**src/rtl/rc4_pkg.sv**
```systemverilog
// Types and constants shared by the RC4 loop controllers (key schedule, PRGA/decrypt).
package rc4_pkg;

  localparam int S_SIZE  = 256;
  localparam int IDX_W   = $clog2(S_SIZE);
  localparam int MEM_LAT = 2;

  typedef enum logic [3:0] {
    IDLE,
    RD_I,
    WT_I,
    SV_I,
    RD_J,
    WT_J,
    SV_J,
    WR_I,
    WR_J,
    RD_F,
    WT_F,
    SV_F,
    WR_DEC,
    INC,
    DONE
  } prga_state_t;

  // Index arithmetic over the S array wraps modulo S_SIZE.
  function automatic logic [IDX_W-1:0] add_idx(input logic [IDX_W-1:0] a,
                                               input logic [IDX_W-1:0] b);
    return a + b;
  endfunction

endpackage

```
**src/rtl/prga_decrypt.sv**
```systemverilog
// RC4 PRGA walk over the permuted S RAM; XORs each keystream byte with the encrypted
// ROM byte and writes plaintext. All outputs are registered from the current state.
module prga_decrypt
  import rc4_pkg::*;
#(
  parameter int MSG_LEN  = 32,
  parameter int READ_LAT = MEM_LAT
) (
  input  logic        clk,
  input  logic        reset,
  input  logic        start,
  output logic        done,
  output logic [7:0]  s_address,
  output logic [7:0]  s_data,
  input  logic [7:0]  s_q,
  output logic        s_wren,
  output logic [9:0]  rom_address,
  input  logic [7:0]  rom_q,
  output logic [9:0]  dec_address,
  output logic [7:0]  dec_data,
  output logic        dec_wren
);

  // Wait states last READ_LAT cycles (READ_LAT must be at least 1).
  localparam logic [7:0] WAIT_INIT = 8'(READ_LAT - 1);

  prga_state_t      state_r;
  logic [IDX_W-1:0] i_r;
  logic [IDX_W-1:0] j_r;
  logic [9:0]       k_r;
  logic [7:0]       si_r;
  logic [7:0]       sj_r;
  logic [7:0]       f_r;
  logic [7:0]       enc_r;
  logic [7:0]       wait_r;

  logic             done_r;
  logic [7:0]       s_address_r;
  logic [7:0]       s_data_r;
  logic             s_wren_r;
  logic [9:0]       rom_address_r;
  logic [9:0]       dec_address_r;
  logic [7:0]       dec_data_r;
  logic             dec_wren_r;

  // Sequencer: one PRGA step per message byte, outputs registered from the current state.
  always_ff @(posedge clk) begin
    if (reset) begin
      state_r       <= IDLE;
      i_r           <= '0;
      j_r           <= '0;
      k_r           <= 10'd0;
      si_r          <= 8'd0;
      sj_r          <= 8'd0;
      f_r           <= 8'd0;
      enc_r         <= 8'd0;
      wait_r        <= 8'd0;
      done_r        <= 1'b0;
      s_address_r   <= 8'd0;
      s_data_r      <= 8'd0;
      s_wren_r      <= 1'b0;
      rom_address_r <= 10'd0;
      dec_address_r <= 10'd0;
      dec_data_r    <= 8'd0;
      dec_wren_r    <= 1'b0;
    end else begin
      s_wren_r   <= 1'b0;
      dec_wren_r <= 1'b0;
      done_r     <= 1'b0;
      case (state_r)
        IDLE: begin
          if (start) begin
            i_r     <= '0;
            j_r     <= '0;
            k_r     <= 10'd0;
            state_r <= RD_I;
          end else begin
            state_r <= IDLE;
          end
        end
        RD_I: begin
          i_r           <= add_idx(i_r, 8'd1);
          s_address_r   <= add_idx(i_r, 8'd1);
          rom_address_r <= k_r;
          wait_r        <= WAIT_INIT;
          state_r       <= WT_I;
        end
        WT_I: begin
          if (wait_r == 8'd0) state_r <= SV_I;
          else                wait_r  <= wait_r - 8'd1;
        end
        SV_I: begin
          si_r    <= s_q;
          j_r     <= add_idx(j_r, s_q);
          state_r <= RD_J;
        end
        RD_J: begin
          s_address_r <= j_r;
          wait_r      <= WAIT_INIT;
          state_r     <= WT_J;
        end
        WT_J: begin
          if (wait_r == 8'd0) state_r <= SV_J;
          else                wait_r  <= wait_r - 8'd1;
        end
        SV_J: begin
          sj_r    <= s_q;
          state_r <= WR_I;
        end
        // When i == j the second write lands last with si, which is the correct RC4 result.
        WR_I: begin
          s_address_r <= i_r;
          s_data_r    <= sj_r;
          s_wren_r    <= 1'b1;
          state_r     <= WR_J;
        end
        WR_J: begin
          s_address_r <= j_r;
          s_data_r    <= si_r;
          s_wren_r    <= 1'b1;
          state_r     <= RD_F;
        end
        RD_F: begin
          s_address_r <= add_idx(si_r, sj_r);
          wait_r      <= WAIT_INIT;
          state_r     <= WT_F;
        end
        WT_F: begin
          if (wait_r == 8'd0) state_r <= SV_F;
          else                wait_r  <= wait_r - 8'd1;
        end
        SV_F: begin
          f_r     <= s_q;
          enc_r   <= rom_q;
          state_r <= WR_DEC;
        end
        WR_DEC: begin
          dec_address_r <= k_r;
          dec_data_r    <= f_r ^ enc_r;
          dec_wren_r    <= 1'b1;
          state_r       <= INC;
        end
        INC: begin
          k_r <= k_r + 10'd1;
          if ({22'd0, k_r} + 32'd1 < 32'(MSG_LEN)) state_r <= RD_I;
          else                                     state_r <= DONE;
        end
        DONE: begin
          done_r <= 1'b1;
          if (!start) state_r <= IDLE;
          else        state_r <= DONE;
        end
        default: begin
          state_r <= IDLE;
        end
      endcase
    end
  end

  assign done        = done_r;
  assign s_address   = s_address_r;
  assign s_data      = s_data_r;
  assign s_wren      = s_wren_r;
  assign rom_address = rom_address_r;
  assign dec_address = dec_address_r;
  assign dec_data    = dec_data_r;
  assign dec_wren    = dec_wren_r;

endmodule

```
**config.mk**
```make
export PLATFORM = asap7
export DESIGN_NAME = prga_decrypt
export DESIGN_NICKNAME = d
export VERILOG_FILES = /design/src/rtl/rc4_pkg.sv /design/src/rtl/prga_decrypt.sv
export SDC_FILE = /design/constraint.sdc
export NUM_CORES = 1
export LEC_CHECK = 0
export BUFFER_PORTS_ARGS = -buffer_cell BUFx4_ASAP7_75t_R
export CAP_MARGIN = 20
export CELL_PAD_IN_SITES_DETAIL_PLACEMENT = 0
export CELL_PAD_IN_SITES_GLOBAL_PLACEMENT = 1
export CORE_MARGIN = 1
export CORE_UTILIZATION = 48
export CORNER = TC
export CTS_CLUSTER_SIZE = 30
export DETAILED_ROUTE_END_ITERATION = 10
export PLACE_DENSITY_LB_ADDON = 0.1
export SETUP_SLACK_MARGIN = 2.0
export SYNTH_ARGS = -nofsm -noshare
export SYNTH_HDL_FRONTEND = slang
export SYNTH_SLANG_ARGS = --single-unit
```
**constraint.sdc**
```tcl
# times in ps, capacitances in fF
create_clock -name clk -period 498 [get_ports clk]
set_input_delay 99.6 -clock clk [delete_from_list [all_inputs] [get_ports clk]]
set_output_delay 99.6 -clock clk [all_outputs]
set_load 2 [all_outputs]
```
# Word level (Yosys, flattened, before mapping)
# Cells that the tools add are included.
[totals]
regBits = 117
inputBits = 19
output_inout_bits = 47
wordCells = 80
[op_classes]
n_addsub = 6
order_cmp = 1
eq_ne = 19
muxes = 19
n_bitwise = 1
reduce_logical = 17
[op_table]
columns = ["operator", "count"]
rows = [
  ["case mux 8 bit (2 select lines)", 4],
  ["case mux 4 bit (15 select lines)", 1],
  ["case mux 8 bit (4 select lines)", 1],
  ["equality test 4 bit, second input constant", 7],
  ["two-way mux 4 bit", 5],
  ["case mux 10 bit (2 select lines)", 1],
  ["adder 8 bit", 2],
  ["equality test 4 x 3 -> 1 bit, second input constant", 4],
  ["two-way mux 8 bit", 2],
  ["adder 10 x 1 -> 11 bit, second input constant", 1],
  ["less-than comparator 11 x 6 -> 1 bit, second input constant", 1],
  ["adder 10 x 1 -> 10 bit, second input constant", 1],
  ["two-way mux 10 bit", 1],
  ["!= test 2 bit, second input constant", 5],
  ["nonzero test 2 bit", 5],
  ["adder 8 x 1 -> 8 bit, second input constant", 1],
  ["equality test 4 x 2 -> 1 bit, second input constant", 2],
  ["zero test 8 bit", 1],
  ["AND reduction 2 bit", 4],
  ["subtractor 8 x 1 -> 8 bit, second input constant", 1],
  ["XOR 8 bit", 1],
  ["OR reduction 3 bit", 2],
  ["equality test 4 x 1 -> 1 bit, second input constant", 1],
  ["zero test 4 bit", 1],
  ["4 further kinds", 8],
]

# Longest topological paths before layout
# Gate-level depths: netlist of the first run.
[depth]
ltp_word = 4
ltp_mapped = 11
ltp_nobuf = 11

# Worst setup path after synthesis of the first run
# No wires, ideal clock.
[synth_timing]
path_kind = "input-to-reg"
start = "input s_q[0]"
end = "register j_r[6]"
t_arrival_ps = 363.8
t_required_ps = 480.5
slack_ps = 116.7
path_stages = 10
cell_sequence = "NAND2x1 -> FAx1 -> INVx1 -> FAx1 -> FAx1 -> MAJx2 -> MAJx2 -> XNOR2x2 -> AND4x1 -> OR3x1"
[synth_between]
elab_chain_cells = 2
[synth_rtl]
columns = ["element", "line_no", "text"]
rows = [
  ["start: declaration", "prga_decrypt.sv:15", "input logic [7:0] s_q,"],
  ["adder 8 bit", "rc4_pkg.sv:29", "return a + b;"],
  ["case mux 8 bit (2 select lines)", "prga_decrypt.sv:70", "case (state_r)"],
  ["end signal: assignment", "prga_decrypt.sv:94", "j_r <= add_idx(j_r, s_q);"],
  ["end: declaration", "prga_decrypt.sv:29", "logic [IDX_W-1:0] j_r;"],
]
# Every way passes these cells.
# A chain may end at the register's enable or synchronous reset.

# Worst setup path in the final report of the first run
[layout_timing]
start = "register state_r[2]"
end = "register state_r[2]"
[layout_between]
elab_chain_cells = 3
elab_cells_between_ends = 20
classes_between = "eq/ne (17); mux (1); reduce/logical (2)"
[layout_rtl]
columns = ["element", "line_no", "text"]
rows = [
  ["start: declaration", "prga_decrypt.sv:27", "prga_state_t state_r;"],
  ["start signal: assignment", "prga_decrypt.sv:49", "state_r <= IDLE;"],
  ["start signal: assignment", "prga_decrypt.sv:76", "state_r <= RD_I;"],
  ["start signal: assignment", "prga_decrypt.sv:78", "state_r <= IDLE;"],
  ["equality test 4 x 2 -> 1 bit (tied with other cells)", "prga_decrypt.sv:70", ""],
  ["!= test 2 bit (no line)", "-", ""],
  ["AND reduction 3 bit (no line)", "-", ""],
]
# Parallel ways exist; a longest one is shown, timed or not.

==> flow_metrics.env, run 1 <==
export IMPL_outcome="finished clean"
export IMPL_drtIter0Drc=162
export IMPL_clk_latency_ps=84
export IMPL_worst_slew_pin_slew_ps=152
export IMPL_finalHoldViolCount=0
export IMPL_netlist_area_um2=90.2
export IMPL_crit_fanout=21
export IMPL_clk_pin_slew_ps=15
export IMPL_firstDrtPassIters=3
export IMPL_synth_async_reset_ratio=0
export IMPL_fmax_mhz=2530
export IMPL_max_slew_margin=0.526
export IMPL_grt_pass1_vias=5993
export IMPL_p_leak_nw=106
export IMPL_ys_flop_type="DFFHQNx1"
export IMPL_rsz0062_at_grt="no"
export IMPL_grt_max_degree=41
export IMPL_port_buffers=65
export IMPL_die_area_um2=247
export IMPL_ant_nets=0
export IMPL_hold_path_class="input port to flip-flop"
export IMPL_switching_power_mw=0.326
export IMPL_hpwl_um=1310
export IMPL_crit_path_end_kind="flip-flop"
export IMPL_cts_tree="done"
export IMPL_cts_resized=0
export IMPL_remaining_drc_errors=0
export IMPL_postSynthAreaPerCell_um2=0.128
export IMPL_std_cell_rows=50
export IMPL_comb_power_share=0.301
export IMPL_grt_overflow_total=0
export IMPL_crit_slowest_cell="DFFHQNx1"
export IMPL_internal_power_mw=0.732
export IMPL_post_route_util=0.558
export IMPL_gp_congestion=0.544
export IMPL_pin_count=66
export IMPL_totalWireLength_um=1830
export IMPL_numClockSinks=117
export IMPL_crit_arrival_ps=476
export IMPL_critPathKind="flip-flop to flip-flop"
export IMPL_synth_seq_cells=117
export IMPL_stdcell_count=860
export IMPL_dieWidth_um=15.7
export IMPL_core_um2=184
export IMPL_postCtsHoldBufs=0
export IMPL_post_route_period_util=0.794
export IMPL_p_seq_frac=0.353
export IMPL_die_h_um=15.7
export IMPL_yosys_warnings=1
export IMPL_vias_per_cell=7.48
export IMPL_path_cells="NOR2x1 -> NAND2x1 -> NAND2x1 -> OR4x1 -> AO21x1 -> AND2x2"
export IMPL_p_per_area_nw_per_um2=10300
export IMPL_final_common_cell="DFFHQNx1"
export IMPL_startpoint_type="flip-flop"
export IMPL_synthToLayoutAreaGrowth_pct=14.1
export IMPL_antenna_cells=0
export IMPL_start_util=0.489
export IMPL_synthCells=705
export IMPL_grt_pass1_wl_um=2930
export IMPL_p_sw_frac=0.308
export IMPL_setup_viol=0
export IMPL_critPathRequiredTime_ps=578
export IMPL_cts_buffer_depth=2
export IMPL_cts_buffers=17
export IMPL_routedWlPerCell_um=2.13
export IMPL_root_buffer="BUFx4"
export IMPL_layout_common_cells="117 x DFFHQNx1, 89 x INVx1, 77 x OA211x2"
export IMPL_syn_nets=729
export IMPL_synth_cell_types=37
export IMPL_critPathMaxStageDelay_ps=115
export IMPL_fin_tns_setup_ps=0
export IMPL_cts_setup_buffers=0
export IMPL_crit_top_cell="NAND2x1"
export IMPL_dp_cells=828
export IMPL_h_tree_depth=4
export IMPL_cap_violations=0
export IMPL_track_usage=0.0922
export IMPL_clockPowerShare=0.346
export IMPL_vias=6431
export IMPL_drive_above_1_share=0.378
export IMPL_slew_viol_final=0
export IMPL_ir_worst_vdd_mv=3.03
export IMPL_nNetsFinal=771
export IMPL_worst_clock_skew_ps=5.56
export IMPL_fin_crit_ps=396
export IMPL_ys_seq_area_frac=0.378
## metal layers
layer	global-route usage	wire length, um
M4	0.0253	105
M3	0.183	898
M5	0.0283	53
M7	0	0
M2	0.212	776
M6	0	0
## per-stage QoR
stage / hold slack [ps] / setup slack (ps) / instance area, um^2 / power (mW)
after floorplan: 56.3 / 117 / 90.2 / 0.644
after global placement: 58.8 / 81.2 / 96.8 / 0.697
after detailed placement: 59.0 / 77.9 / 96.8 / 0.699
after CTS: 53.6 / 106 / 103 / 1.06
after global routing: 50.8 / 87.5 / 103 / 1.09
final: 56.0 / 102 / 103 / 1.06
## cell usage after synthesis, types with 2 or more instances
cell type / instances / area (um^2)
AND3x1: 20 / 1.75
OA22x2: 3 / 0.437
OR4x1: 12 / 1.22
MAJx2: 9 / 1.18
FAx1: 5 / 1.02
AO221x1: 5 / 0.729
AOI211x1: 7 / 1.22
BUFx3: 6 / 0.525
AND4x1: 8 / 0.816
XNOR2x2: 15 / 2.41
AND2x2: 18 / 1.57
DFFHQNx1: 117 / 34.1
INVx2: 2 / 0.117
AO21x1: 41 / 3.59
OA211x2: 77 / 8.98
OAI21x1: 7 / 0.816
OR2x2: 9 / 0.787
NAND2x1: 63 / 5.51
NOR2x1: 26 / 2.27
OR3x1: 32 / 2.80
AOI21x1: 13 / 1.52
AO32x1: 8 / 0.933
BUFx2: 43 / 3.13
NAND3x1: 2 / 0.321
AO22x1: 10 / 1.31
XOR2x2: 14 / 2.25
OA21x2: 31 / 3.16
INVx1: 90 / 3.94
OAI22x1: 4 / 0.583
## power groups by stage
stage / combinational, mW / sequential (mW) / clock, mW
after floorplan: 0.283 / 0.360 / 0
after detailed placement: 0.318 / 0.382 / 0
after global placement: 0.316 / 0.381 / 0
after CTS: 0.319 / 0.373 / 0.368
after global routing: 0.335 / 0.375 / 0.377
final: 0.319 / 0.373 / 0.366
## worst paths after layout
kind / from / endpoint / slack [ps] / cells after the start
setup / recovery: state_r[2]$_SDFFE_PP0P_ / state_r[2]$_SDFFE_PP0P_ / 102 / 6
hold / removal: rom_q[7] / enc_r[7]$_SDFFE_PP0P_ / 56 / 2
setup reg to reg: state_r[2]$_SDFFE_PP0P_ / state_r[2]$_SDFFE_PP0P_ / 102 / 6
hold reg to reg: s_address[3]$_SDFFE_PP0P_ / s_address[3]$_SDFFE_PP0P_ / 59 / 1
## area by class of cell
type | count | area, um^2
fill | 977 | 81.5
multi-input combinational | 446 | 48.3
sequential | 117 | 34.1
timing repair buffer | 73 | 7.45
clock buffer | 26 | 5.64
inverter | 92 | 4.07
tap | 100 | 2.92
clock inverter | 6 | 0.510
## cell families after synthesis
logic type / after synthesis / synth area share
compound gates: 209 / 0.265
simple gates: 194 / 0.194
buf+inv: 142 / 0.0871
flops: 117 / 0.378
xor+xnor: 29 / 0.0515
fa+ha+maj: 14 / 0.0244
## sequential cells by signal (all words and copies together), names as in the netlist
signal and flops:
si_r 8, s_wren 1, i_r 8, s_address 8
done 1, s_data 8, sj_r 8, dec_address 10
f_r 8, k_r 10, state_r 4, rom_address 10
dec_data 8, enc_r 8, j_r 8, dec_wren 1
wait_r 8
## critical path: cells and delay by family (launching register included)
family	cells	cell delay, ps
DFF	1	115
AOI/OAI and AO/OA	1	25
and+or+nand+nor	5	251
(Power assumes the default switching activity.)
==> run 2, diff against run 1 <==
--- a/config.mk
+++ b/config.mk
@@ -5,12 +5,13 @@
 export SDC_FILE = /design/constraint.sdc
 export NUM_CORES = 1
 export LEC_CHECK = 0
+export ABC_AREA = 1
 export BUFFER_PORTS_ARGS = -buffer_cell BUFx4_ASAP7_75t_R
 export CAP_MARGIN = 20
 export CELL_PAD_IN_SITES_DETAIL_PLACEMENT = 0
 export CELL_PAD_IN_SITES_GLOBAL_PLACEMENT = 1
 export CORE_MARGIN = 1
-export CORE_UTILIZATION = 48
+export CORE_UTILIZATION = 47
 export CORNER = TC
 export CTS_CLUSTER_SIZE = 30
 export DETAILED_ROUTE_END_ITERATION = 10
==> constraint.sdc (replaced) <==
# times in ps, capacitances in fF
create_clock -name clk -period 410 [get_ports clk]
set_input_delay 82 -clock clk [delete_from_list [all_inputs] [get_ports clk]]
set_output_delay 82 -clock clk [all_outputs]
set_load 2 [all_outputs]
==> flow_metrics.env, run 2 <==
export IMPL_root_buffer="BUFx4"
export IMPL_layout_common_cells="126 x INVx1, 117 x DFFHQNx1, 85 x OA21x2"
export IMPL_post_route_util=0.549
export IMPL_worst_slew_pin_slew_ps=109
export IMPL_totalWireLength_um=1750
export IMPL_vias=6245
export IMPL_firstDrtPassIters=4
export IMPL_cts_buffers=17
export IMPL_postSynthAreaPerCell_um2=0.124
export IMPL_fmax_mhz=2870
export IMPL_fillCellCount=1035
export IMPL_cts_buffer_depth=2
export IMPL_max_slew_margin=0.660
export IMPL_synth_common_cells="127 x INVx1, 117 x DFFHQNx1, 85 x OA21x2"
export IMPL_grt_pass1_vias=5862
export IMPL_routedWlPerCell_um=1.92
export IMPL_clk_latency_ps=84
export IMPL_synth_largest_area_cell="DFFHQNx1"
export IMPL_nNetsFinal=825
export IMPL_die_h_um=15.9
export IMPL_grt_overflow_total=0
export IMPL_slew_viol_final=0
export IMPL_dieWidth_um=15.9
export IMPL_synth_async_reset_ratio=0
export IMPL_antenna_cells=0
export IMPL_crit_arrival_ps=418
export IMPL_core_um2=191
export IMPL_dp_cells=884
export IMPL_pin_count=66
export IMPL_rsz0062_at_grt="no"
export IMPL_p_leak_nw=107
export IMPL_post_route_period_util=0.851
export IMPL_critPathKind="flip-flop to flip-flop"
export IMPL_crit_path_end_kind="flip-flop"
export IMPL_postCtsHoldBufs=0
export IMPL_setup_viol=0
export IMPL_fin_crit_ps=349
export IMPL_synthCells=735
export IMPL_cts_resized=0
export IMPL_track_usage=0.0885
export IMPL_yosysMostFrequentCell="INVx1"
export IMPL_critPathRequiredTime_ps=479
export IMPL_drtIter0Drc=141
export IMPL_ys_seq_area_frac=0.375
export IMPL_finalHoldViolCount=0
export IMPL_std_cell_rows=51
export IMPL_grt_max_degree=36
export IMPL_p_per_area_nw_per_um2=11400
export IMPL_hold_ws_ps=29.4
export IMPL_vias_per_cell=6.83
export IMPL_remaining_drc_errors=0
export IMPL_gp_congestion=0.579
export IMPL_numClockSinks=117
export IMPL_netlist_area_leader_share=0.375
export IMPL_hpwl_um=1330
export IMPL_ant_nets=0
export IMPL_startpoint_type="flip-flop"
export IMPL_cts_setup_buffers=0
export IMPL_stdcell_count=915
export IMPL_die_area_um2=253
export IMPL_port_buffers=65
export IMPL_ir_worst_vdd_mv=2.88
export IMPL_h_tree_depth=4
export IMPL_synthToLayoutAreaGrowth_pct=15.4
export IMPL_ys_flop_type="DFFHQNx1"
export IMPL_worst_clock_skew_ps=5.07
export IMPL_cts_tree="done"
export IMPL_grt_pass1_wl_um=2820
export IMPL_netlist_area_um2=90.9
export IMPL_cap_violations=0
export IMPL_ys_top_cells_by_area="DFFHQNx1 38%, OA21x2 9.5%, AOI21x1 7.1%, NAND2x1 7.0%, INVx1 6.1%"
export IMPL_fin_tns_setup_ps=0
export IMPL_outcome="finished clean"
export IMPL_drive_above_1_share=0.344
export IMPL_syn_nets=759
export IMPL_yosys_warnings=1
export IMPL_final_common_cell="INVx1"
export IMPL_synth_seq_cells=117
export IMPL_start_util=0.476
export IMPL_synth_cell_types=37
export IMPL_crit_fanout=12
export IMPL_clk_pin_slew_ps=14
export IMPL_hold_path_class="input port to flip-flop"
## run 2: changes by cell type after synthesis, sizes merged, moves of 19 or more
cell / previous run / this run
BUF: 50 / 29
NOR2: 26 / 45
OA21: 31 / 85
INV: 92 / 136
AOI21: 13 / 55
OA211: 77 / 22
## run 2: final cells by class
class | instances | area, um^2 | area share
timing repair buffer | 76 | 7.65 | 0.0730
clock buffer | 28 | 5.37 | 0.0511
inverter | 136 | 6.20 | 0.0591
clock inverter | 3 | 0.248 | 0.00236
tap | 102 | 2.97 | 0.0284
multi-input combinational | 453 | 48.3 | 0.461
sequential | 117 | 34.1 | 0.325
## run 2: stage by stage
stage	worst slack, ps	area (um^2)	power, mW
after floorplan	80.9	90.9	0.727
after global placement	40.5	99.3	0.794
after detailed placement	35.1	99.3	0.796
after CTS	65.6	105	1.20
after global routing	49.0	105	1.23
final	61.0	105	1.20
## run 2: routing by layer
layer / wire length (um) / up-vias / global-route usage
M7: 0 / - / 0
M6: 0 / 0 / 0
M5: 58 / 0 / 0.0293
M4: 121 / 68 / 0.0285
M3: 855 / 258 / 0.175
M2: 719 / 3402 / 0.199
M1: - / 2517 / -
## run 2: logic make-up after synthesis
| family | after synthesis | share of synthesized area |
|---|---|---|
| compound gates | 241 | 0.297 |
| simple gates | 186 | 0.188 |
| buf+inv | 165 | 0.0927 |
| flops | 117 | 0.375 |
| xor+xnor | 18 | 0.0318 |
| fa+ha+maj | 8 | 0.0156 |
## run 2: power breakdown
| part | leakage (nW) | switching (mW) | total, mW | internal (mW) |
|---|---|---|---|---|
| logic | 72.9 | 0.195 | 0.349 | 0.154 |
| clock network | 8.18 | 0.143 | 0.411 | 0.268 |
| registers | 25.7 | 0.0263 | 0.435 | 0.408 |
| total | 107 | 0.364 | 1.20 | 0.831 |
## run 2: worst paths after layout
kind | endpoint | start | depth (start not counted) | slack, ps
max | s_address[4]$_SDFFE_PP0P_ | state_r[2]$_SDFFE_PP0P_ | 7 | 61
min | enc_r[6]$_SDFFE_PP0P_ | rom_q[6] | 2 | 29
max reg2reg | s_address[4]$_SDFFE_PP0P_ | state_r[2]$_SDFFE_PP0P_ | 7 | 61
min reg2reg | f_r[6]$_SDFFE_PP0P_ | f_r[6]$_SDFFE_PP0P_ | 1 | 55
## run 2: worst max-delay path, stage by stage, from the launching register on
cell	delay [ps]
DFFHQNx1	79
NAND2x1	34
INVx1	27
NAND2x1	56
AND3x1	76
OAI21x1	21
AO21x1	27
AOI21x1	12
==> run 3, diff against run 2 <==
--- a/config.mk
+++ b/config.mk
@@ -5,13 +5,12 @@
 export SDC_FILE = /design/constraint.sdc
 export NUM_CORES = 1
 export LEC_CHECK = 0
-export ABC_AREA = 1
 export BUFFER_PORTS_ARGS = -buffer_cell BUFx4_ASAP7_75t_R
 export CAP_MARGIN = 20
 export CELL_PAD_IN_SITES_DETAIL_PLACEMENT = 0
 export CELL_PAD_IN_SITES_GLOBAL_PLACEMENT = 1
 export CORE_MARGIN = 1
-export CORE_UTILIZATION = 47
+export CORE_UTILIZATION = 42
 export CORNER = TC
 export CTS_CLUSTER_SIZE = 30
 export DETAILED_ROUTE_END_ITERATION = 10
==> constraint.sdc (replaced) <==
# times in ps, capacitances in fF
create_clock -name clk -period 370 [get_ports clk]
set_input_delay 74 -clock clk [delete_from_list [all_inputs] [get_ports clk]]
set_output_delay 74 -clock clk [all_outputs]
set_load 2 [all_outputs]
==> flow_metrics.env, run 3 (synthesized netlist as in run 1, its figures left out) <==
export IMPL_startpoint_type="flip-flop"
export IMPL_grt_overflow_total=0
export IMPL_post_route_period_util=0.967
export IMPL_worst_hold_path_endpoint="j_r[4]$_SDFFE_PP0P_"
export IMPL_p_per_area_nw_per_um2=13500
export IMPL_hold_path_class="input port to flip-flop"
export IMPL_fmax_mhz=2790
export IMPL_numClockSinks=117
export IMPL_finalPower_mw=1.43
export IMPL_firstDrtPassIters=4
export IMPL_crit_top_cell="FAx1"
export IMPL_totalWireLength_um=1920
export IMPL_grt_pass1_wl_um=3030
export IMPL_start_util=0.432
export IMPL_crit_arrival_ps=429
export IMPL_clk_pin_slew_ps=15
export IMPL_wl_m2_um=810
export IMPL_hold_ws_ps=26.7
export IMPL_top_layer="M5"
export IMPL_max_slew_margin=0.601
export IMPL_die_h_um=16.7
export IMPL_h_tree_depth=4
export IMPL_worst_path_buf_inv=2
export IMPL_cts_tree="done"
export IMPL_synthToLayoutAreaGrowth_pct=17.6
export IMPL_slew_viol_final=0
export IMPL_drive_above_1_share=0.398
export IMPL_grt_max_degree=47
export IMPL_worst_slew_pin_slew_ps=128
export IMPL_rsz0062_at_grt="no"
export IMPL_ant_nets=0
export IMPL_port_buffers=65
export IMPL_dp_cells=856
export IMPL_critPathMaxStageDelay_ps=56
export IMPL_m4_length_um=123
export IMPL_antenna_cells=0
export IMPL_critPathKind="flip-flop to flip-flop"
export IMPL_crit_path_end_kind="flip-flop"
export IMPL_crit_reg2reg_launch="j_r[0]$_SDFFE_PP0P_"
export IMPL_root_buffer="BUFx4"
export IMPL_worst_r2r_setup_slack_ps=12
export IMPL_layout_common_cells="117 x DFFHQNx1, 88 x INVx1, 77 x OA211x2"
export IMPL_path_cells="INVx2 -> NAND2x2 -> FAx1 -> INVx1 -> FAx1 -> FAx1 -> MAJx2 -> MAJx2 -> XNOR2x2 -> AND4x1 -> OR3x1"
export IMPL_nNetsFinal=794
export IMPL_vias=6632
export IMPL_std_cell_rows=53
export IMPL_outcome="finished clean"
export IMPL_critical_path_top_delay_family="adder cells"
export IMPL_die_area_um2=277
export IMPL_dp_slack_ps=-13.5
export IMPL_r2r_end="j_r[6]$_SDFFE_PP0P_"
export IMPL_crit_slowest_cell="DFFHQNx1"
export IMPL_pin_count=66
export IMPL_critPathRequiredTime_ps=441
export IMPL_wl_m3_um=939
export IMPL_dieWidth_um=16.7
export IMPL_min_path_cells=2
export IMPL_remaining_drc_errors=0
export IMPL_ir_worst_vdd_mv=4.46
export IMPL_crit_fanout=2
export IMPL_drtIter0Drc=198
export IMPL_hpwl_um=1380
export IMPL_fillCellCount=1067
export IMPL_cts_buffers=17
export IMPL_register_area_um2=34.1
export IMPL_clk_latency_ps=87
export IMPL_gp_congestion=0.550
export IMPL_cts_buffer_depth=2
export IMPL_final_common_cell="DFFHQNx1"
export IMPL_min_from="reset"
export IMPL_stdcell_count=889
export IMPL_track_usage=0.0841
export IMPL_reg2reg_depth=11
export IMPL_grt_pass1_vias=6078
export IMPL_cap_violations=0
export IMPL_worst_clock_skew_ps=8.72
export IMPL_multi_input_area_um2=48.3
export IMPL_p_leak_nw=110
export IMPL_core_um2=209
export IMPL_vias_per_cell=7.46
export IMPL_routedWlPerCell_um=2.16
export IMPL_finalWorstSetupSlack_ps=12.0
export IMPL_finalHoldViolCount=0
export IMPL_fin_crit_ps=358
export IMPL_setup_viol=0
-- run 3: report_power, final --
part | total (mW) | switching [mW] | internal [mW] | leakage (nW)
clock | 0.485 | 0.190 | 0.295 | 8.79
sequential | 0.486 | 0.0376 | 0.448 | 25.7
combinational | 0.464 | 0.240 | 0.224 | 75.0
total | 1.43 | 0.467 | 0.967 | 110
-- run 3: worst max-delay path by stage --
stage / depth (start not counted) / from / to
6_report: 11 / j_r[0]$_SDFFE_PP0P_ / j_r[6]$_SDFFE_PP0P_
5_1_grt: 12 / j_r[0]$_SDFFE_PP0P_ / j_r[6]$_SDFFE_PP0P_
4_1_cts: 12 / j_r[0]$_SDFFE_PP0P_ / j_r[6]$_SDFFE_PP0P_
3_5_place_dp: 11 / s_q[0] / j_r[6]$_SDFFE_PP0P_
3_3_place_gp: 11 / s_q[0] / j_r[6]$_SDFFE_PP0P_
2_1_floorplan: 11 / j_r[0]$_SDFFE_PP0P_ / j_r[6]$_SDFFE_PP0P_
-- run 3: cell type report --
cell class | count | share of cell area
Clock inverter | 10 | 0.0203
Clock buffer | 22 | 0.0457
Tap cell | 106 | 0.0291
Timing Repair Buffer | 96 | 0.0897
Inverter | 92 | 0.0385
Multi-Input combinational cell | 446 | 0.455
Sequential cell | 117 | 0.321
-- run 3: metal layers --
metal,GRT usage,vias to the layer above
M4,0.0261,59
M3,0.163,315
M6,0,0
M5,0.0202,0
M1,-,2555
M7,0,-
M2,0.201,3703
-- run 3: through the flow --
stage | utilization | setup TNS, ps | area, um^2
5_1_grt | 0.509 | 0 | 106
3_5_place_dp | 0.474 | -13.5 | 99.0
6_report | 0.509 | 0 | 106
4_1_cts | 0.508 | 0 | 106
2_1_floorplan | - | 0 | 90.2
3_3_place_gp | 0.474 | -6.86 | 99.0
-- run 3: what timing repair did --
item / in CTS / in global routing
gates resized for setup: 0 / 2
endpoints found under the hold margin: 0 / 0
hold buffers: 0 / 0
setup endpoints to repair: 0 / 1
setup buffers: 0 / 1
-- run 3: worst register-to-register path, stage delays in order (launching register included) --
cell and delay, ps:
DFFHQNx1 56, INVx2 18, NAND2x2 12, FAx1 23, INVx1 20, FAx1 39
FAx1 34, MAJx2 36, MAJx2 27, XNOR2x2 30, AND4x1 30, OR3x1 17
